==> config.mk <==
export PLATFORM = ihp-sg13g2
export DESIGN_NAME = btn_repeat_ctrl
export DESIGN_NICKNAME = d
export VERILOG_FILES = /design/src/rtl/btn_repeat_ctrl.sv
export SDC_FILE = /design/constraint.sdc
export NUM_CORES = 1
export LEC_CHECK = 0
export BUFFER_PORTS_ARGS = -buffer_cell sg13g2_buf_2
export CAP_MARGIN = 0
export CORE_ASPECT_RATIO = 1.1
export CORE_MARGIN = 25
export CORE_UTILIZATION = 30
export CTS_CLUSTER_DIAMETER = 100
export DETAILED_ROUTE_END_ITERATION = 10
export PLACE_DENSITY = 0.44
export SLEW_MARGIN = 20
export SYNTH_ARGS = -nofsm -noshare
export SYNTH_HDL_FRONTEND = slang
export SYNTH_SLANG_ARGS = --single-unit
==> constraint.sdc <==
create_clock -name clk -period 3.3 [get_ports clk]
set_input_delay 0.33 -clock clk [delete_from_list [all_inputs] [get_ports clk]]
set_output_delay 0.33 -clock clk [all_outputs]
set_load 0.05 [all_outputs]
==> src/rtl/btn_repeat_ctrl.sv <==
// btn_repeat_ctrl: per-channel button debouncer with press pulse and auto-repeat
// Ports:
//   clk        system clock, all state updates on rising edge
//   rst        synchronous active-high reset
//   btn        raw asynchronous active-high buttons, one bit per channel
//   repeat_en  per-channel auto-repeat enable
//   out_btn    registered one-cycle action pulses (press plus repeats)
//   btn_level  registered debounced button level
module btn_repeat_ctrl #(
    parameter int N_BTN           = 4,
    parameter int DEBOUNCE_CYCLES = 500000,
    parameter int REPEAT_DELAY    = 15000000,
    parameter int REPEAT_RATE     = 5000000
) (
    input  logic             clk,
    input  logic             rst,
    input  logic [N_BTN-1:0] btn,
    input  logic [N_BTN-1:0] repeat_en,
    output logic [N_BTN-1:0] out_btn,
    output logic [N_BTN-1:0] btn_level
);
    localparam int MAX_AB = (DEBOUNCE_CYCLES > REPEAT_DELAY) ? DEBOUNCE_CYCLES : REPEAT_DELAY;
    localparam int MAX_C  = (MAX_AB > REPEAT_RATE) ? MAX_AB : REPEAT_RATE;
    localparam int W      = (MAX_C > 1) ? $clog2(MAX_C) : 1;
    localparam logic [W-1:0] DEB_LAST  = W'(DEBOUNCE_CYCLES - 1);
    localparam logic [W-1:0] DLY_LAST  = W'(REPEAT_DELAY - 1);
    localparam logic [W-1:0] RATE_LAST = W'(REPEAT_RATE - 1);

    typedef enum logic [1:0] {IDLE, DELAY, REPEAT} state_t;

    logic [N_BTN-1:0] sync1, sync2, level_n, pulse_n;
    logic [W-1:0]     dcnt [N_BTN];
    logic [W-1:0]     dcnt_n [N_BTN];
    logic [W-1:0]     tmr [N_BTN];
    logic [W-1:0]     tmr_n [N_BTN];
    state_t           state [N_BTN];
    state_t           state_n [N_BTN];

    always_ff @(posedge clk) begin
        if (rst) begin
            sync1     <= '0;
            sync2     <= '0;
            btn_level <= '0;
            out_btn   <= '0;
            for (int i = 0; i < N_BTN; i++) begin
                dcnt[i]  <= '0;
                tmr[i]   <= '0;
                state[i] <= IDLE;
            end
        end else begin
            sync1     <= btn;
            sync2     <= sync1;
            btn_level <= level_n;
            out_btn   <= pulse_n;
            dcnt      <= dcnt_n;
            tmr       <= tmr_n;
            state     <= state_n;
        end
    end

    // The FSM reacts to the next debounced level so the press pulse and the
    // release land on the same edge as the btn_level change.
    always_comb begin
        level_n = btn_level;
        pulse_n = '0;
        dcnt_n  = dcnt;
        tmr_n   = tmr;
        state_n = state;
        for (int i = 0; i < N_BTN; i++) begin
            if (sync2[i] == btn_level[i]) begin
                dcnt_n[i] = '0;
            end else if (dcnt[i] == DEB_LAST) begin
                level_n[i] = sync2[i];
                dcnt_n[i]  = '0;
            end else begin
                dcnt_n[i] = dcnt[i] + W'(1);
            end
            case (state[i])
                IDLE: begin
                    if (level_n[i] && !btn_level[i]) begin
                        pulse_n[i] = 1'b1;
                        state_n[i] = DELAY;
                        tmr_n[i]   = '0;
                    end
                end
                DELAY, REPEAT: begin
                    // release outranks a coinciding timer expiry
                    if (!level_n[i]) begin
                        state_n[i] = IDLE;
                        tmr_n[i]   = '0;
                    end else if (!repeat_en[i]) begin
                        state_n[i] = DELAY;
                        tmr_n[i]   = '0;
                    end else if (tmr[i] == ((state[i] == DELAY) ? DLY_LAST : RATE_LAST)) begin
                        pulse_n[i] = 1'b1;
                        state_n[i] = REPEAT;
                        tmr_n[i]   = '0;
                    end else begin
                        tmr_n[i] = tmr[i] + W'(1);
                    end
                end
                default: begin
                    state_n[i] = IDLE;
                    tmr_n[i]   = '0;
                end
            endcase
        end
    end
endmodule

After elaboration in Yosys (flattened, before gate mapping) --
Cells that the tools add are included.
Cells by class: add/subtract/negate cells 8, reductions and logical operators 24, equality and inequality tests 28, multiplexer cells 72
Operators by type and width (number):
- $mux 24 | 20
- $add 24x1->24 const B | 8
- $pmux 24 s2 | 4
- $eq 24x19->1 const B | 4
- $eq 24x24->1 | 4
- $mux 2 | 16
- $mux 1 | 24
- $ne 4x4->1 const B | 4
- $pmux 2 s2 | 4
- $reduce_or 3->1 | 4
- $eq 2x1->1 const B | 4
- $eq 2x2->1 const B | 4
- $logic_not 2->1 | 4
- $ne 2x2->1 const B | 4
- $pmux 1 s2 | 4
- $reduce_and 2->1 | 4
- $reduce_or 2->1 | 4
- $eq 1x1->1 | 4
- $logic_and 1x1->1 | 4
- $logic_not 1->1 | 4
Word-level totals: word-level logic and storage cells 148, flip-flop bits (word level) 216

Depth between registers and ports, before layout --
Gate-level depths: netlist (run 1).
word-level depth 7, depth in mapped cells 11, mapped depth without buffers 6

Worst setup path after synthesis (run 1) --
OpenSTA, ideal clock, no wires.
path kind reg-to-reg, start point reg dcnt[57] (netlist name), end point reg tmr[67] (netlist name), setup slack 1.800 ns, cell stages (with the launch flop) 12, data arrival time 1.373 ns, library setup time 0.127 ns, path through dfrbpq_1 buf_2 or2_1 or4_1 buf_2 nor3_1 mux2_1 buf_2 or2_1 buf_2 buf_4 o21ai_1
Between the ends: word-level cells in the longest chain between the ends 5, elaborated cells between the ends (all ways) 7, classes of those cells eq/ne (2); mux (4); reduce/logical (1)
Ends and longest elaborated chain:
- start, declared | RTL line 32 | logic [W-1:0] dcnt [N_BTN];
- start signal, assigned | RTL line 55 | dcnt <= dcnt_n;
- $eq 24x19->1 * | RTL line 72 | end else if (dcnt[i] == DEB_LAST) begin
- $mux 1 * | RTL line 72
- $mux 1 * | RTL line 70 | if (sync2[i] == btn_level[i]) begin
- $mux 24 or $logic_and 1x1->1 (tied branches) | RTL line 88, 80
- $pmux 24 s2 or $ne 2x2->1 (tied branches)
- end signal, assigned | RTL line 56 | tmr <= tmr_n;
- end, declared | RTL line 34 | logic [W-1:0] tmr [N_BTN];
Every way passes the cells marked *; elsewhere a longest branch is shown, timed or not. A chain may end at the register's enable or synchronous reset.

Worst setup path after layout (run 1) --
start point reg dcnt[77] (netlist name), end point reg tmr[85] (netlist name)
The elaborated chain is that of the path after synthesis.

==> reports/summary.json, run 1 <==
{
  "outcome": "complete, no violations",
  "finalMaxSlewViolations": 0,
  "die_h_um": 337,
  "post_synth_main_area_contributors": "sg13g2_dfrbpq_1 47%, sg13g2_nor2_1 5.5%, sg13g2_xnor2_1 5.0%",
  "wire_per_inst_um": 22.9,
  "max-cap-violations": 0,
  "globalRoute.totalOverflow": 0,
  "numPortBuffers": 17,
  "hold_path_origin": "btn[1]",
  "core_um2": 73800,
  "end_kind": "register",
  "grt_setup_unrepaired": "false",
  "final_core_utilization": 0.337,
  "crit_start": "dcnt[77]",
  "post_dp_cell_area_um2": 23400,
  "fin_crit_sh": 0.556,
  "fanout_violations": 0,
  "drc_errors": 0,
  "route.metal4.wl_um": 447,
  "post_synthesis_to_final_layout_area_growth_pct": 10.9,
  "yosysMostFrequentCell": "sg13g2_dfrbpq_1",
  "leakagePower_nw": 3130,
  "setup_total_negative_slack_ns": 0,
  "hpwlAfterDp_um": 27300,
  "floorplan.rows": 75,
  "via_per_inst": 5.85,
  "tap_cells": 0,
  "setup_viol": 0,
  "netlist_area_um2": 22400,
  "crit_path_max_fanout": 8,
  "maxUsedRoutingLayer": "Metal5",
  "dieWidth_um": 311,
  "synth.avg_cell_area_um2": 15.9,
  "detail_route.wirelength_um": 36700,
  "irDropWorstVdd_uv": 3350,
  "number_of_clock_buffers_inserted_by_tritoncts": 32,
  "synth.lib_cells_used.distinct": 37,
  "num-nets-final": 1611,
  "synth.top_cell.area_share": 0.471,
  "post-synth-top-area-cell": "sg13g2_dfrbpq_1",
  "power_density_nw_per_um2": 236,
  "yosysWarningCount": 1,
  "drt_pre_antenna_iters": 5,
  "worstPathRequired_ns": 3.42,
  "routed_vias": 9360,
  "wl_metal3_um": 16300,
  "starting_utilization_of_the_core_area": 0.304,
  "cts.htree.levels": 2,
  "arrival_ns": 1.96,
  "tritoncts": "done",
  "timing.rr.start": "dcnt[77]",
  "timing.clock.skew_ns": 0.00644,
  "antenna_cells_inserted": 0,
  "max_clock_freq_mhz": 545,
  "worstSetupStartpointType": "register",
  "post-route-min-period_ns": 1.84,
  "floorplan.die_area_um2": 105000,
  "worst_skew_late_latency_ns": 0.25,
  "drt_iter0_drc": 319,
  "track_usage": 0.0462,
  "cts.hold.buffers_added": 0,
  "grt_start_max_net_pins": 9,
  "count_of_antenna_violating_nets_left_after_detailed_routing": 0,
  "yosys_register_bits": 216,
  "grt_pass1_wl_um": 60200,
  "cts.root.buffer_cell": "sg13g2_buf_16",
  "final-hold-violation-count": 0,
  "worst_hold_slack_ns": 0.229,
  "globalplace.congestion": 0.448,
  "clk_path_buf_depth": 3,
  "ys_dominant_reg_cell": "sg13g2_dfrbpq_1",
  "timing_worst_slew_pin_value_ns": 0.532,
  "final_area_um2": 24900,
  "numPlacedInstances": 1567,
  "synth.yosys.seq_area_share": 0.471,
  "clkTransAtPathRegs_ns": 0.02,
  "synth_common_cells": "216 x sg13g2_dfrbpq_1, 170 x sg13g2_nor2_1, 104 x sg13g2_nand2_1, 88 x sg13g2_nand3_1, 83 x sg13g2_buf_1",
  "holdCritPathClass": "in -> reg",
  "cts.repair_timing.setup_buffer_count": 0,
  "post_route_cells_drive_above_1_share": 0.0475,
  "crit_type": "reg -> reg",
  "max_slew_margin": 0.788,
  "io_pins": 18,
  "syn_inst": 1411,
  "grt_antenna_before_repair": 0,
  "clock_sink_count": 216,
  "via_count_of_the_first_global_routing_pass": 9704,
  "post_cts_resize_count": 0,
  "metal2Wirelength_um": 19900,
  "layoutNonFillerInstCount": 1600
}
[per-stage QoR]
stage	setup WS (ns)	power, mW
floorplan	1.80	3.64
global placement	1.49	3.66
detailed placement	1.47	3.66
CTS	1.46	5.93
global route	1.28	6.04
finish	1.46	5.87
[cell type report]
type                    count  area [µm²]
clock buffers              33        1500
fillers                  4823       48900
inverters                  52         283
multi-input cells        1023       10500
flip-flops and latches    216       10600
tie cells                 216        1570
repair buffers             60         466
[cell families (layout without fill, tap and decap cells)]
group	Yosys count	count (layout)	share of synthesized area
xor+xnor	142	142	0.0918
buf+inv	171	145	0.0607
compound gates	182	182	0.0793
simple gates	689	689	0.288
mux	10	10	0.00808
flops	216	216	0.471
other cells	1	216	0.000323
[path summary, 6_finish.rpt]
path / end / slack (ns) / cells after the start
worst max register to register: tmr[85] / 1.46 / 7
worst min-delay path: sync1[1] / 0.23 / 2
worst max-delay path: tmr[85] / 1.46 / 7
worst min register to register: sync2[0] / 0.26 / 1
[placed cells by master, fill, tap and decap left out, types with 43 or more instances in the layout]
| master | Yosys | layout |
|---|---|---|
| sg13g2_nand4_1 | 61 | 61 |
| sg13g2_o21ai_1 | 65 | 65 |
| sg13g2_xnor2_1 | 77 | 77 |
| sg13g2_a21oi_1 | 76 | 76 |
| sg13g2_nand2_1 | 104 | 104 |
| sg13g2_xor2_1 | 65 | 65 |
| sg13g2_tiehi | 1 | 216 |
| sg13g2_nor2_1 | 170 | 170 |
| sg13g2_inv_1 | 52 | 52 |
| sg13g2_buf_1 | 83 | 43 |
| sg13g2_nand3_1 | 88 | 88 |
| sg13g2_dfrbpq_1 | 216 | 216 |
[critical path, cell delays in order, from the launching register on]
cell and delay, ns:
sg13g2_dfrbpq_1 0.21, sg13g2_nor4_2 0.17, sg13g2_nand4_1 0.19, sg13g2_nor4_2 0.50, sg13g2_nor2_2 0.20, sg13g2_nand2_1 0.13
sg13g2_buf_1 0.19, sg13g2_a22oi_1 0.11
[metal layers]
layer | vias to the layer above | GRT usage
Metal1 | 5164 | -
Metal2 | 4113 | 0.113
Metal3 | 80 | 0.0752
Metal4 | 3 | 0
Metal5 | - | 0
[flip-flops by register name, summed over array words and instances (netlist names)]
name	flops
dcnt	96
tmr	96
state	8
btn_level	4
out_btn	4
sync1	4
sync2	4
[power breakdown]
group,internal (mW),switching [mW]
registers,3.55,0.00348
logic,0.0129,0.0582
clock network,1.45,0.781
Note: power is estimated with default switching activity, not from simulation.
==> inputs of run 2 (changes only) <==
--- a/config.mk
+++ b/config.mk
@@ -5,6 +5,7 @@
 export SDC_FILE = /design/constraint.sdc
 export NUM_CORES = 1
 export LEC_CHECK = 0
+export ABC_AREA = 1
 export BUFFER_PORTS_ARGS = -buffer_cell sg13g2_buf_2
 export CAP_MARGIN = 0
 export CORE_ASPECT_RATIO = 1.1
==> constraint.sdc (replaced) <==
create_clock -name clk -period 1.7 [get_ports clk]
set_input_delay 0.17 -clock clk [delete_from_list [all_inputs] [get_ports clk]]
set_output_delay 0.17 -clock clk [all_outputs]
set_load 0.05 [all_outputs]
==> run 2 against run 1 <==
Net effect: the run now ends with setup timing unresolved; sequential cell count did not move; utilization up 7.8 points; clock-buffer cell count rose by 1; clock skew grew 0.0014 ns; cell area up 6.8%; maximum frequency up 3.8%; final cell count up 19%; routed wire length decreased by 8.4%; combinational power grew to 2.9 times the previous value; die area is 12% lower; sequential share of layout area decreased by 2.6 points; setup slack got worse by 1.5 ns; largest power group unchanged.
==> reports/summary.json, run 2 <==
{
  "worstSetupStartpointType": "register",
  "yosysWarningCount": 1,
  "hold_path_origin": "repeat_en[3]",
  "nFillCells": 4086,
  "ys_dominant_reg_cell": "sg13g2_dfrbpq_1",
  "arrival_ns": 1.96,
  "power.share.switching": 0.143,
  "max-cap-violations": 0,
  "post_synth_main_area_contributors": "sg13g2_dfrbpq_1 55%, sg13g2_nor2_1 8.5%, sg13g2_nor3_1 8.1%",
  "antenna_cells_inserted": 0,
  "synth.yosys.seq_area_share": 0.546,
  "number_of_clock_buffers_inserted_by_tritoncts": 33,
  "cts.htree.levels": 2,
  "drc_errors": 0,
  "post_synthesis_to_final_layout_area_growth_pct": 37.1,
  "max_slew_margin": 0.872,
  "irDropWorstVdd_uv": 7360,
  "dieWidth_um": 292,
  "wire_per_inst_um": 17.6,
  "crit_type": "reg -> reg",
  "crit_start": "dcnt[50]",
  "starting_utilization_of_the_core_area": 0.303,
  "grt_setup_unrepaired": "true",
  "violations": "setup timing",
  "power.share.clock": 0.369,
  "synth_common_cells": "227 x sg13g2_nor2_1, 216 x sg13g2_dfrbpq_1, 185 x sg13g2_inv_1, 174 x sg13g2_nor3_1, 108 x sg13g2_nand2_1",
  "max_clock_freq_mhz": 565,
  "routed_vias": 9378,
  "fin_crit_sh": 1.04,
  "drt_pre_antenna_iters": 6,
  "floorplan.die_area_um2": 92600,
  "yosys_register_bits": 216,
  "synth.avg_cell_area_um2": 15.2,
  "finalMaxSlewViolations": 0,
  "power_density_nw_per_um2": 424,
  "clock_sink_count": 216,
  "most-common-layout-cells": "310 x sg13g2_buf_1, 216 x sg13g2_tiehi, 203 x sg13g2_dfrbpq_1",
  "fanout_violations": 0,
  "grt_pass1_wl_um": 54400,
  "worst_skew_late_latency_ns": 0.31,
  "drt_iter0_drc": 345,
  "tritoncts": "done",
  "count_of_antenna_violating_nets_left_after_detailed_routing": 0,
  "outcome": "finished with violations",
  "power_frac_comb": 0.018,
  "floorplan.rows": 70,
  "numPlacedInstances": 1740,
  "grt_start_max_net_pins": 9,
  "post-synth-top-area-cell": "sg13g2_dfrbpq_1",
  "tap_cells": 0,
  "multi_input_comb_area_um2": 8560,
  "netlist_area_um2": 19400,
  "final-seq-area_um2": 10600,
  "grt_antenna_before_repair": 0,
  "via_count_of_the_first_global_routing_pass": 9513,
  "reg_top3": "dcnt: 96 flops, tmr: 96 flops, state: 8 flops",
  "power_mw": 11.3,
  "syn_inst": 1276,
  "clkTransAtPathRegs_ns": 0.03,
  "io_pins": 18,
  "post_route_cells_drive_above_1_share": 0.202,
  "die_h_um": 317,
  "timing.clock.skew_ns": 0.00779,
  "worstPathRequired_ns": 1.89,
  "detail_route.wirelength_um": 33600,
  "yosysMostFrequentCell": "sg13g2_nor2_1",
  "num-nets-final": 1916,
  "sequential_power_share": 0.613,
  "power.switching_mw": 1.61,
  "hpwlAfterDp_um": 24000,
  "track_usage": 0.0472,
  "end_kind": "register",
  "internal_power_mw": 9.64,
  "timing.rr.start": "dcnt[50]",
  "via_per_inst": 4.92,
  "timing.hold.worst_path_depth": 4,
  "core_um2": 64000,
  "synth.lib_cells_used.distinct": 31,
  "globalplace.congestion": 0.456,
  "leakagePower_nw": 2430,
  "crit_path_max_fanout": 3,
  "holdCritPathClass": "in -> reg",
  "final-hold-violation-count": 0,
  "post-route-min-period_ns": 1.77,
  "layout_commonest_cell": "sg13g2_buf_1",
  "setup_viol": 11,
  "globalRoute.totalOverflow": 0,
  "worstRegToRegCells": 12,
  "synth.top_cell.area_share": 0.546,
  "final.setup.worst_slack_ns": -0.0692,
  "cts.root.buffer_cell": "sg13g2_buf_8",
  "clk_path_buf_depth": 3,
  "layoutNonFillerInstCount": 1907,
  "numPortBuffers": 17,
  "timing_worst_slew_pin_value_ns": 0.321
}
-- run 2: cell types whose count changed in the layout (fill, tap and decap cells not counted), sizes merged, moves of 18 or more --
cell	previous run	this run
buf	93	435
nor3	32	191
inv	52	188
xnor2	77	7
xor2	65	2
nor2	173	232
nand3	88	35
a21oi	79	40
or3	31	0
o21ai	65	39
and4	26	2
nand4	61	41
nor2b	33	51
-- run 2: power by group through the flow --
| stage | Sequential (mW) | Clock (mW) | Combinational, mW |
|---|---|---|---|
| global route | 6.90 | 4.46 | 0.235 |
| floorplan | 6.96 | 0 | 0.108 |
| finish | 6.90 | 4.15 | 0.204 |
| global placement | 6.96 | 0 | 0.177 |
| CTS | 6.90 | 4.27 | 0.183 |
| detailed placement | 6.96 | 0 | 0.176 |
-- run 2: cells by family after synthesis --
kind of cell | Yosys count | synth area share
other | 1 | 0.000374
xor gates and xnor gates | 9 | 0.00674
muxes | 1 | 0.000936
AOI/OAI and AO/OA | 95 | 0.0483
buffers and inverters | 211 | 0.0618
and+or+nand+nor | 743 | 0.336
DFF | 216 | 0.546
-- run 2: worst paths after layout --
| path | end | slack, ns |
|---|---|---|
| min | state[0] | 0.14 |
| max | dcnt[70] | -0.07 |
| min reg2reg | sync2[2] | 0.26 |
| max reg2reg | dcnt[70] | -0.07 |
-- run 2: area by class of cell --
cell class,count,area share
Clock buffer,34,0.0539
Clock inverter,2,0.000410
Inverter,186,0.0399
Multi-Input combinational cell,848,0.322
Sequential cell,216,0.399
Tie cell,216,0.0590
Timing Repair Buffer,405,0.125
-- run 2: routing by layer --
metal | up-vias | share of wire | GRT usage | wire (µm)
Metal4 | 0 | 0.0050 | 0.000470 | 168
Metal5 | - | 0 | 0 | 0
Metal2 | 3868 | 0.60 | 0.120 | 20100
Metal3 | 55 | 0.40 | 0.0731 | 13400
Metal1 | 5455 | - | - | -
-- run 2: stage by stage --
stage               setup slack [ns]  TNS (ns)  utilization  hold WS (ns)  cell area (µm²)
CTS                          -0.0967    -0.504        0.397       0.00325            25400
floorplan                    -0.0370   -0.0743            -         0.246            21000
detailed placement            -0.117     -1.34        0.357         0.248            22900
finish                       -0.0692    -0.336        0.415         0.142            26600
global route                  -0.262     -7.95        0.415         0.109            26600
global placement              -0.109    -0.863        0.357         0.248            22900
-- run 2: repair_timing --
| action | CTS | global route |
|---|---|---|
| setup buffers | 107 | 54 |
| setup endpoints to repair | 51 | 151 |
| gates resized for setup | 56 | 233 |
| pin swaps | 29 | 88 |
| hold endpoints to repair | 3 | 1 |
| hold buffers | 3 | 1 |
-- run 2: worst max-delay path, stage by stage, from the launching register on --
cell and delay (ns):
sg13g2_dfrbpq_1 0.18, sg13g2_nand3_1 0.11, sg13g2_buf_2 0.11, sg13g2_nor3_2 0.08, sg13g2_nand4_1 0.17, sg13g2_nor3_2 0.11
sg13g2_nand4_1 0.17, sg13g2_nor3_2 0.13, sg13g2_nand4_1 0.17, sg13g2_nor3_2 0.15, sg13g2_nand3_1 0.11, sg13g2_buf_1 0.09
sg13g2_nor2b_1 0.07
==> inputs of run 3 (changes only) <==
--- a/config.mk
+++ b/config.mk
@@ -10,10 +10,10 @@
 export CAP_MARGIN = 0
 export CORE_ASPECT_RATIO = 1.1
 export CORE_MARGIN = 25
-export CORE_UTILIZATION = 30
+export CORE_UTILIZATION = 56
 export CTS_CLUSTER_DIAMETER = 100
 export DETAILED_ROUTE_END_ITERATION = 10
-export PLACE_DENSITY = 0.44
+export PLACE_DENSITY = 0.74
 export SLEW_MARGIN = 20
 export SYNTH_ARGS = -nofsm -noshare
 export SYNTH_HDL_FRONTEND = slang
==> run 3 against run 2 <==
Net effect: the flow still finishes with violations (setup timing); final cell count shrank 4.9%; sequential cell count is the same; clock power shrank 4%; cell area shrank 2.7%; routed wire length grew 0.93%; total power shrank 1.4%; critical path depth grew 6; non-clock buffer count shrank 91; maximum frequency shrank 3.2%; sequential share of layout area grew 1.1 points; utilization grew 34 points; first-iteration DRC count grew 59%.
==> reports/summary.json, run 3 (same netlist as run 2, synthesis figures left out) <==
{
  "post_synthesis_to_final_layout_area_growth_pct": 33.4,
  "drt_pre_antenna_iters": 5,
  "critical_path.max_stage_delay_ns": 0.18,
  "crit-reg2reg-capture": "tmr[86]",
  "worst_skew_late_latency_ns": 0.30,
  "holdCritPathClass": "in -> reg",
  "power_density_nw_per_um2": 429,
  "globalplace.congestion": 0.469,
  "leakagePower_nw": 649,
  "preCtsSetupSlack_ns": -0.0697,
  "hpwlAfterDp_um": 22400,
  "crit_type": "reg -> reg",
  "crit_path_cell_trace": "nand3_1 -> buf_2 -> nor2_2 -> nand4_1 -> nor3_2 -> buf_1 -> buf_2 -> nand2_2 -> o21ai_1 -> nand2_1 -> inv_2 -> nand2_2 -> nand2_2 -> inv_2 -> nor2_2 -> buf_8 -> o21ai_1 -> a21oi_1",
  "drc_errors": 0,
  "worstPathRequired_ns": 1.88,
  "track_usage": 0.0742,
  "fin_crit_sh": 1.08,
  "cts.htree.levels": 2,
  "io_pins": 18,
  "via_per_inst": 5.39,
  "timing_worst_slew_pin_value_ns": 0.304,
  "final_area_um2": 25900,
  "fanout_violations": 0,
  "crit_path_max_fanout": 6,
  "outcome": "finished with violations",
  "most-common-layout-cells": "241 x sg13g2_buf_1, 216 x sg13g2_tiehi, 203 x sg13g2_dfrbpq_1",
  "r2r_slack_ns": -0.13,
  "violations": "setup timing",
  "post_dp_cell_area_um2": 22100,
  "reg_top3": "dcnt: 96 flops, tmr: 96 flops, state: 8 flops",
  "number_of_clock_buffers_inserted_by_tritoncts": 32,
  "numPortBuffers": 17,
  "cts.root.buffer_cell": "sg13g2_buf_8",
  "irDropWorstVdd_uv": 11000,
  "post-route-min-period_ns": 1.83,
  "final-hold-violation-count": 0,
  "worstRegToRegCells": 18,
  "floorplan.rows": 51,
  "floorplan.die_area_um2": 55800,
  "nFillCells": 1494,
  "tap_cells": 0,
  "min_to": "sync1[3]",
  "die_h_um": 245,
  "timing.clock.skew_ns": 0.00513,
  "dieWidth_um": 227,
  "finalMaxSlewViolations": 0,
  "arrival_ns": 2.00,
  "starting_utilization_of_the_core_area": 0.569,
  "wire_per_inst_um": 18.7,
  "max-cap-violations": 0,
  "layout_commonest_cell": "sg13g2_buf_1",
  "clkTransAtPathRegs_ns": 0.03,
  "clock_sink_count": 216,
  "timing.rr.start": "dcnt[74]",
  "routed_vias": 9765,
  "critical_path.slowest_cell": "sg13g2_dfrbpq_1",
  "worstSetupStartpointType": "register",
  "count_of_antenna_violating_nets_left_after_detailed_routing": 0,
  "num-nets-final": 1824,
  "worst_hold_slack_ns": 0.0265,
  "max_clock_freq_mhz": 547,
  "drt_iter0_drc": 547,
  "max_slew_margin": 0.879,
  "via_count_of_the_first_global_routing_pass": 9263,
  "numPlacedInstances": 1642,
  "grt_antenna_before_repair": 0,
  "timing.hold.worst_path_depth": 2,
  "hold_path_origin": "btn[3]",
  "core_um2": 34100,
  "grt_pass1_wl_um": 52400,
  "power_mw": 11.1,
  "final.setup.worst_slack_ns": -0.128,
  "tritoncts": "done",
  "antenna_cells_inserted": 0,
  "grt_setup_unrepaired": "true",
  "layoutNonFillerInstCount": 1813,
  "clk_path_buf_depth": 3,
  "post_route_cells_drive_above_1_share": 0.210,
  "cpMostUsedCell": "sg13g2_nand2_2",
  "grt_start_max_net_pins": 9,
  "setup_viol": 39,
  "detail_route.wirelength_um": 33900,
  "globalRoute.totalOverflow": 0,
  "end_kind": "register"
}
## run 3: timing repair
item / CTS / global route
setup buffers: 76 / 86
endpoints found under the hold margin: 0 / 1
setup endpoints to repair: 44 / 141
pin swaps: 34 / 108
resized for setup: 47 / 245
hold buffers: 0 / 1
## run 3: metrics by stage
step / TNS, ns / utilization
floorplan: -0.0743 / -
global route: -14.96 / 0.759
CTS: -0.431 / 0.713
global placement: -0.0930 / 0.650
detailed placement: -0.701 / 0.650
finish: -2.07 / 0.759
## run 3: critical path, delay by kind of cell, from the launching register on
| kind | cells | cell delay [ns] |
|---|---|---|
| and+or+nand+nor | 9 | 0.83 |
| buffers and inverters | 6 | 0.50 |
| AOI/OAI and AO/OA | 3 | 0.19 |
| DFF | 1 | 0.18 |
## run 3: layout make-up
| type | count | area (µm²) | area share |
|---|---|---|---|
| flip-flops and latches | 216 | 10600 | 0.410 |
| multi-input cells | 848 | 8630 | 0.334 |
| repair buffers | 314 | 2590 | 0.100 |
| tie cells | 216 | 1570 | 0.0606 |
| clock buffers | 33 | 1390 | 0.0537 |
| inverters | 186 | 1090 | 0.0420 |
## run 3: how the worst max path moves through the flow
stage | startpoint | end | slack (ns) | depth (start not counted)
2_1_floorplan | dcnt[0] | dcnt[23] | -0.04 | 18
4_1_cts | dcnt[74] | dcnt[94] | -0.07 | 10
5_1_grt | dcnt[74] | tmr[86] | -0.30 | 18
6_report | dcnt[74] | tmr[86] | -0.13 | 18
3_3_place_gp | tmr[25] | tmr[43] | -0.05 | 14
3_5_place_dp | tmr[1] | tmr[23] | -0.07 | 19
## run 3: power by group
part / internal [mW] / total [mW] / switching (mW)
Sequential: 6.90 / 6.90 / 0.00530
Combinational: 0.0542 / 0.198 / 0.144
Clock: 2.59 / 4.00 / 1.41
## run 3: metal layers
| metal | up-vias | global-route usage | routed length, µm |
|---|---|---|---|
| Metal5 | - | 0 | 0 |
| Metal4 | 0 | 0.000618 | 1220 |
| Metal3 | 228 | 0.107 | 12700 |
| Metal2 | 4280 | 0.198 | 20000 |
| Metal1 | 5257 | - | - |
